===== src/rtl/pwm_ramp_sched.sv =====
// Steps each channel's duty cycle toward its target once per prescaled tick; channel k lands 2+k cycles after the tick.
// No backpressure: one tick may queue behind a running sweep, further ticks are dropped and flagged on overrun_o.
module pwm_ramp_sched #(
  parameter int NOutputs = 6,
  parameter int DcDw     = 16,
  parameter int PrescDw  = 8
) (
  input  logic                     clk_core_i,
  input  logic                     rst_core_i,
  input  logic                     cycle_end_i,
  input  logic [PrescDw-1:0]       presc_i,
  input  logic [NOutputs-1:0]      ramp_en_i,
  input  logic [NOutputs*DcDw-1:0] target_i,
  input  logic [NOutputs*DcDw-1:0] step_i,
  input  logic [NOutputs-1:0]      set_i,
  input  logic [DcDw-1:0]          set_val_i,
  output logic [NOutputs*DcDw-1:0] duty_cycle_o,
  output logic [NOutputs-1:0]      dc_update_o,
  output logic [NOutputs-1:0]      done_o,
  output logic                     busy_o,
  output logic                     overrun_o
);

  localparam int IdxW = (NOutputs > 1) ? $clog2(NOutputs) : 1;
  localparam logic [IdxW-1:0] LastIdx = IdxW'(NOutputs - 1);

  typedef enum logic {IDLE, SWEEP} state_e;

  state_e                       state_q, state_d;
  logic [IdxW-1:0]              idx_q, idx_d;
  logic                         pending_q, pending_d;
  logic                         overrun_d;
  logic [PrescDw-1:0]           cnt_q, cnt_d;
  logic                         tick;
  logic [NOutputs-1:0][DcDw-1:0] dc_q, dc_d;
  logic [NOutputs-1:0]          upd_q, upd_d;
  logic [DcDw-1:0]              cur, tgt, stp, diff, stepped;
  logic                         en_sel;

  assign tick = cycle_end_i && (cnt_q == presc_i);

  always_comb begin
    cnt_d = cnt_q;
    if (cycle_end_i) cnt_d = tick ? '0 : cnt_q + 1'b1;
  end

  always_comb begin
    state_d   = state_q;
    idx_d     = idx_q;
    pending_d = pending_q;
    overrun_d = 1'b0;
    case (state_q)
      IDLE: begin
        if (tick || pending_q) begin
          state_d   = SWEEP;
          idx_d     = '0;
          pending_d = 1'b0;
          overrun_d = tick && pending_q;
        end
      end
      SWEEP: begin
        if (idx_q == LastIdx) state_d = IDLE;
        else                  idx_d   = idx_q + 1'b1;
        // Only one tick can wait behind the running sweep
        if (tick) begin
          if (pending_q) overrun_d = 1'b1;
          else           pending_d = 1'b1;
        end
      end
      default: state_d = IDLE;
    endcase
  end

  always_comb begin
    cur    = '0;
    tgt    = '0;
    stp    = '0;
    en_sel = 1'b0;
    for (int k = 0; k < NOutputs; k++) begin
      if (idx_q == IdxW'(k)) begin
        cur    = dc_q[k];
        tgt    = target_i[k*DcDw +: DcDw];
        stp    = step_i[k*DcDw +: DcDw];
        en_sel = ramp_en_i[k];
      end
    end
  end

  // Distance is always taken as the non-negative difference, so the step clamps at target
  always_comb begin
    diff    = (cur < tgt) ? (tgt - cur) : (cur - tgt);
    stepped = cur;
    if (cur != tgt) begin
      if (diff <= stp)     stepped = tgt;
      else if (cur < tgt)  stepped = cur + stp;
      else                 stepped = cur - stp;
    end
  end

  always_comb begin
    dc_d  = dc_q;
    upd_d = '0;
    for (int k = 0; k < NOutputs; k++) begin
      if (set_i[k])
        dc_d[k] = set_val_i;
      else if ((state_q == SWEEP) && en_sel && (idx_q == IdxW'(k)))
        dc_d[k] = stepped;
      upd_d[k] = (dc_d[k] != dc_q[k]);
    end
  end

  always_ff @(posedge clk_core_i) begin
    if (rst_core_i) begin
      state_q   <= IDLE;
      idx_q     <= '0;
      pending_q <= 1'b0;
      overrun_o <= 1'b0;
      cnt_q     <= '0;
      dc_q      <= '0;
      upd_q     <= '0;
    end else begin
      state_q   <= state_d;
      idx_q     <= idx_d;
      pending_q <= pending_d;
      overrun_o <= overrun_d;
      cnt_q     <= cnt_d;
      dc_q      <= dc_d;
      upd_q     <= upd_d;
    end
  end

  assign duty_cycle_o = dc_q;
  assign dc_update_o  = upd_q;
  assign busy_o       = (state_q == SWEEP);

  always_comb begin
    done_o = '0;
    for (int k = 0; k < NOutputs; k++) done_o[k] = (dc_q[k] == target_i[k*DcDw +: DcDw]);
  end

endmodule

===== config.mk =====
export PLATFORM = ihp-sg13g2
export DESIGN_NAME = pwm_ramp_sched
export DESIGN_NICKNAME = d
export VERILOG_FILES = /design/src/rtl/pwm_ramp_sched.sv
export SDC_FILE = /design/constraint.sdc
export NUM_CORES = 1
export LEC_CHECK = 0
export BUFFER_PORTS_ARGS = -buffer_cell sg13g2_buf_2
export CORE_ASPECT_RATIO = 0.6
export CORE_MARGIN = 17
export CORE_UTILIZATION = 30
export DETAILED_ROUTE_END_ITERATION = 10
export GPL_TIMING_DRIVEN = 0
export HOLD_SLACK_MARGIN = 0.08
export PLACE_DENSITY = 0.46
export SETUP_SLACK_MARGIN = 0.15
export SLEW_MARGIN = 25
export SYNTH_ARGS = -nofsm -noshare
export SYNTH_HDL_FRONTEND = slang
export SYNTH_SLANG_ARGS = --single-unit

===== constraint.sdc =====
create_clock -name clk_core_i -period 9.9 [get_ports clk_core_i]
set_input_delay 0.495 -clock clk_core_i [delete_from_list [all_inputs] [get_ports clk_core_i]]
set_output_delay 0.495 -clock clk_core_i [all_outputs]
set_load 0.005 [all_outputs]

==> results of run 1 <==
==> stage by stage <==
stage / instances / hold WS, ns / total power [mW] / cell area [um^2]
6_report: 3076 / 0.294 / 2.44 / 37500
3_3_place_gp: 2865 / 0.284 / 1.41 / 34100
3_5_place_dp: 3008 / 0.294 / 1.44 / 35100
5_1_grt: 3069 / 0.314 / 2.50 / 37400
2_1_floorplan: 2545 / 0.260 / 1.12 / 31200
4_1_cts: 3069 / 0.307 / 2.42 / 37400
==> state kept, by name, indices dropped and copies added, names as in the netlist <==
name          flops
dc_update_o       6
idx_q             3
busy_o            1
duty_cycle_o     96
overrun_o         1
pending_q         1
cnt_q             8
==> cells by family after synthesis <==
kind of cell	count (synthesis)	share of synthesized area, %
compound gates	536	18.0
simple gates	859	24.5
xor+xnor	338	16.2
other cells	1	0.0239
flops	116	18.7
mux	155	9.93
buf+inv	425	12.6
==> cells in the final DEF (no fill, tap or decap), types with 48 or more instances in the layout <==
| master | n |
|---|---|
| a221oi_1 | 58 |
| inv_1 | 71 |
| buf_16 | 54 |
| nand4_1 | 56 |
| dfrbpq_1 | 116 |
| nor3_1 | 52 |
| nor2b_1 | 49 |
| nor2_1 | 206 |
| xor2_1 | 110 |
| nand2b_1 | 65 |
| mux2_1 | 144 |
| nand3_1 | 48 |
| a22oi_1 | 70 |
| nand2_1 | 217 |
| o21ai_1 | 133 |
| tiehi | 116 |
| buf_1 | 381 |
| xnor2_1 | 228 |
| a21oi_1 | 232 |
| buf_2 | 389 |
==> where the power goes <==
group	switching [mW]	internal (mW)	total, mW
clock network	0.250	0.719	0.973
registers	0.00829	0.662	0.671
logic	0.504	0.292	0.797
total	0.763	1.67	2.44
==> critical path: cells and delay by family, from the launching register on <==
| kind | cells | cell delay (ns) |
|---|---|---|
| xor+xnor | 3 | 0.58 |
| buf+inv | 20 | 3.90 |
| simple gates | 10 | 1.58 |
| flops | 1 | 0.21 |
| compound gates | 7 | 1.26 |
| mux | 2 | 0.61 |
==> layout make-up <==
class | instances | area, um^2
diodes | 7 | 38.1
multi-input cells | 1888 | 20800
inverters | 62 | 343
tie cells | 116 | 842
clock buffers | 49 | 2220
flip-flops and latches | 116 | 5680
clock inverters | 12 | 65.3
fillers | 6671 | 61700
repair buffers | 463 | 3940
plain buffers | 363 | 3480
==> path summary, 6_finish.rpt <==
check,start,endpoint,slack [ns]
max reg2reg,idx_q[0],dc_update_o[3],1.56
max,idx_q[0],dc_update_o[3],1.56
min,pending_q,overrun_o,0.29
min reg2reg,pending_q,overrun_o,0.29
==> layer usage <==
layer | track usage, % | vias to the layer above | part of all wire [%]
Metal1 | - | 9472 | -
Metal2 | 29.7 | 9985 | 40
Metal4 | 0.804 | 201 | 7.0
Metal3 | 27.7 | 1401 | 50
Metal5 | 1.75 | - | 4.0
==> impl_metrics.csv, run 1 <==
group,metric,value,unit
synth,postSynthCellCount,2430,
clocking,clk_pin_slew_worst_paths,0.02,ns
sta,finalHoldViolCount,0,
synth,yosysWarnings,1,
grt,antenna_found_initial,0,
sta,rsz0062_at_grt,"false",
sta,maxSlewHeadroom,67.9,%
placement,pre_cts_slack,1.83,ns
setup_path,crit_type,"flip-flop to flip-flop",
drt,final_antenna_net_count,0,
die,dieArea,125000,um^2
synth,synth.most_common_cell,"buf_1",
clocking,clkSinkCount,116,
synth,synth_seq_cells,116,
setup_path,slowest_stage,"buf_1",
clocking,ctsHoldBuffers,0,
clocking,post-cts-setup-buffer-count,0,
sta,maxSlewViolCount,0,
sta,drv_fanout,2,
drt,drt_iter0_drc,1850,
drt,wire_per_inst,48.2,um
grt,gr-usage-all-layers,15.0,%
synth,syn-cell-area,30400,um^2
synth,synth_top_area_share,18.7,%
grt,grt_overflow,0,
die,die_w,445,um
synth,synthFlopType,"dfrbpq_1",
job,cap_violations,0,
sta,fin_worst_skew,0.0160,ns
clocking,cts_max_path_buffers,3,
placement,place_congestion,0.632,
power,powerDensity,65.1,nW/um^2
setup_path,path_common_cell,"buf_1",
drt,metal4WireLength,10300,um
hold_path,min_path_type,"flip-flop to flip-flop",
sta,setup_viol,0,
clocking,cts_made_buffers,49,
grt,grt_max_degree,17,
setup_path,endpoint_kind,"flip-flop",
hold_path,holdPathStages,1,
layout,syn_to_final_growth,23.4,%
layout,drive_gt1_share,16.8,%
setup_path,r2r_cells,42,
die,n_tap_cell,0,
drt,routed_wl,148000,um
drt,via_per_inst,6.85,
placement,io_buffers,320,
setup_path,startpoint_type,"flip-flop",
setup_path,cpPeakStageDelay,0.37,ns
die,core_area,99200,um^2
setup_path,cp.required,10.04,ns
synth,ys_types,42,
drt,vias,21100,
grt,grt_pass1_wl,196000,um
drt,first_pass_iters,5,
clocking,insertion_delay,0.31,ns
synth,avgSynthCellArea,12.5,um^2
sta,fin_ws,1.56,ns
placement,dp_hpwl,128000,um
synth,ys_seq_area_share,18.7,%
sta,fin_tns_setup,0,ns
grt,grt_pass1_vias,20300,
layout,fin_nets,3290,
die,initial_utilization,30.6,%
clocking,cts_root_buffer,"buf_16",
layout,utilization,37.8,%
sta,fin_crit,8.34,ns
synth,yosysTopAreaCell,"dfrbpq_1",
sta,worst_pin_slew,0.805,ns
sta,timing.fmax,0.120,GHz
setup_path,cp.arrival,8.48,ns
sta,fin_crit_sh,84.3,%
status,failed_checks,"fanout limit",
power,ir_worst_vdd,4.62,mV
clocking,post_cts_resize_count,0,
drt,wl_metal2,58700,um
clocking,htreeDepth,5,
power,p_leak,4030,nW
clocking,cts_tree,"done",
drt,wl_metal3,73400,um
drt,drc,0,
status,status,"finished, violations left",
die,die_h,280,um
setup_path,crit_fanout,8,
die,rows,64,
synth,synth_common_cells,"buf_1, a21oi_1, xnor2_1, nand2_1, nor2_1",
die,io_pins,341,
synth,synth.area.top_cells,"dfrbpq_1, xnor2_1, mux2_1",
Power figures use the tool's default switching activity.
==> run 2, diff against run 1 <==
- ABC_AREA: unset -> 1
- PLACE_DENSITY: 0.46 -> 0.48
- clock period: 9.9 -> 7.2 ns (I/O delays scaled with it)
==> run 2 against run 1 <==
Compared with the run above:
- the run still ends with fanout limit unresolved
- maximum frequency is 27% higher
- critical endpoint is now dc_update_o[0]
- largest cell class unchanged
- critical path depth is 15 higher
- non-clock buffer count is 217 lower
- synthesized area is 12% lower
- routed wire length is 25% lower
- highest routed layer unchanged
- sequential share of layout area is 1.8 points higher
- count of clock-buffer cells in the layout stayed put
- clock skew is 0.0039 ns lower
- first-iteration DRC count is 41% lower
==> impl_metrics.csv, run 2 <==
group,metric,value,unit
layout,most-common-layout-cells,"nand2_1, buf_2, inv_1, nand3_1, buf_1",
layout,n_antenna_cell,0,
hold_path,holdPathStages,2,
die,initial_utilization,30.6,%
setup_path,cp.required,7.37,ns
synth,yosysTopAreaCell,"dfrbpq_1",
layout,fin_nets,3171,
sta,fin_worst_skew,0.0121,ns
die,rows,60,
grt,gr-usage-all-layers,12.7,%
layout,mostFrequentLayoutCell,"nand2_1",
placement,dp_hpwl,97600,um
clocking,cts_made_buffers,49,
placement,io_buffers,316,
drt,final_antenna_net_count,0,
clocking,cts_tree,"done",
layout,drive_gt1_share,22.4,%
die,core_area,87200,um^2
grt,grt_pass1_vias,17700,
clocking,clkSinkCount,116,
grt,grt_pass1_wl,151000,um
drt,via_per_inst,6.01,
synth,postSynthCellCount,2365,
synth,synth_seq_cells,116,
power,p_leak,3510,nW
clocking,insertion_delay,0.30,ns
drt,vias,17700,
synth,syn-cell-area,26700,um^2
layout,stdcell_count,2950,
die,io_pins,341,
drt,routed_wl,111000,um
layout,syn_to_final_growth,25.1,%
clocking,cts_root_buffer,"buf_16",
drt,drc,0,
setup_path,startpoint_type,"flip-flop",
setup_path,cpPeakStageDelay,0.27,ns
layout,largest_reg_flops,96,
grt,grt_max_degree,17,
setup_path,r2r_slack,0.63,ns
synth,avgSynthCellArea,11.3,um^2
die,die_h,265,um
synth,ys_seq_area_share,21.3,%
clocking,clk_pin_slew_worst_paths,0.02,ns
die,n_tap_cell,0,
sta,setup_viol,0,
synth,synth_common_cells,"nand2_1, nand3_1, a21oi_1, inv_1, nor2_1",
setup_path,path_common_cell,"nand2_2",
placement,place_congestion,0.547,
power,ir_worst_vdd,7.13,mV
status,failed_checks,"fanout limit",
sta,drv_fanout,1,
power,power,2.94,mW
synth,yosysWarnings,1,
sta,timing.fmax,0.152,GHz
synth,synthFlopType,"dfrbpq_1",
die,dieArea,111000,um^2
sta,maxSlewHeadroom,81.3,%
placement,placedCellCount,2884,
setup_path,crit_fanout,8,
die,die_w,419,um
setup_path,crit_type,"flip-flop to flip-flop",
hold_path,min_path_type,"flip-flop to flip-flop",
power,powerDensity,87.9,nW/um^2
synth,synth.area.top_cells,"dfrbpq_1, nand2_1, nand3_1",
synth,ys_types,41,
drt,wire_per_inst,37.6,um
job,cap_violations,0,
sta,fin_crit_sh,91.2,%
drt,first_pass_iters,4,
grt,antenna_found_initial,0,
sta,finalHoldViolCount,0,
sta,worst_pin_slew,0.468,ns
setup_path,slowest_stage,"nor4_2",
drt,drt_iter0_drc,1084,
setup_path,endpoint_kind,"flip-flop",
clocking,htreeDepth,5,
sta,fin_crit,6.57,ns
grt,grt_overflow,0,
status,status,"finished, violations left",
synth,synth.most_common_cell,"nand2_1",
setup_path,cp.arrival,6.73,ns
setup_path,r2r_cells,57,
sta,maxSlewViolCount,0,
synth,synth_top_area_share,21.3,%
sta,rsz0062_at_grt,"false",
clocking,cts_max_path_buffers,3,
==> run 2: changes by cell type in the layout (fill, tap and decap cells not counted), sizes merged, moves of 55 or more <==
cell,previous run,this run
nand2,219,670
nand3,48,213
xnor2,228,105
inv,74,227
buf,875,657
mux2,145,0
a221oi,58,3
==> run 2: repair_timing <==
| action | in CTS | in global routing |
|---|---|---|
| hold buffers | 0 | 0 |
| hold endpoints to repair | 0 | 0 |
| endpoints found under the setup margin | 6 | 6 |
| setup buffers | 1 | 4 |
| resized for setup | 2 | 14 |
| pin swaps | 1 | 4 |
==> run 2: path summary, 6_finish.rpt <==
kind,startpoint,to
worst max register to register,idx_q[1],dc_update_o[0]
worst max-delay path,idx_q[1],dc_update_o[0]
worst min-delay path,pending_q,overrun_o
worst min register to register,pending_q,overrun_o
==> run 2: where the power goes <==
group	switching (mW)	internal (mW)
Sequential	0.0187	0.908
Clock	0.360	0.989
Combinational	0.412	0.245
==> run 2: logic make-up (layout without fill, tap and decap cells) <==
kind of cell | Yosys count | count (layout) | synth area share [%]
XOR/XNOR | 164 | 164 | 8.92
AO/OA/AOI/OAI | 416 | 416 | 15.0
flip-flops | 116 | 116 | 21.3
AND/OR/NAND/NOR | 1253 | 1253 | 40.3
other | 1 | 116 | 0.0272
buffers and inverters | 415 | 885 | 14.5
==> run 2: routing by layer <==
metal	part of all wire [%]	wire (um)	vias up	global-route usage, %
Metal4	4.9	5390	43	0.500
Metal3	51	56400	665	23.8
Metal2	43	48200	8270	26.5
Metal5	0.73	804	-	0.161
Metal1	-	-	8764	-
==> run 2: critical path, delay by kind of cell (launching register included) <==
family	cells	cell delay, ns
AND/OR/NAND/NOR	34	3.39
buffers and inverters	19	2.39
XOR/XNOR	2	0.22
flip-flops	1	0.21
AO/OA/AOI/OAI	2	0.20
==> run 2: area by class of cell <==
type | instances | area (um^2)
Clock buffer | 49 | 2220
Clock inverter | 12 | 65.3
Inverter | 215 | 1240
Buffer | 200 | 2620
Fill cell | 5955 | 53800
Timing Repair Buffer | 409 | 3580
Sequential cell | 116 | 5680
Multi-Input combinational cell | 1833 | 17100
Tie cell | 116 | 842
==> run 2: stage by stage <==
step / utilization [%] / setup slack, ns / hold slack (ns) / area [um^2] / setup TNS (ns)
6_report: 38.3 / 0.633 / 0.294 / 33400 / 0
5_1_grt: 38.3 / 0.178 / 0.249 / 33400 / 0
4_1_cts: 38.2 / 0.160 / 0.232 / 33300 / 0
3_5_place_dp: 35.6 / -0.161 / 0.300 / 31000 / -0.348
3_3_place_gp: 34.8 / 1.86 / 0.297 / 30400 / 0
2_1_floorplan: - / 3.31 / 0.255 / 27500 / 0
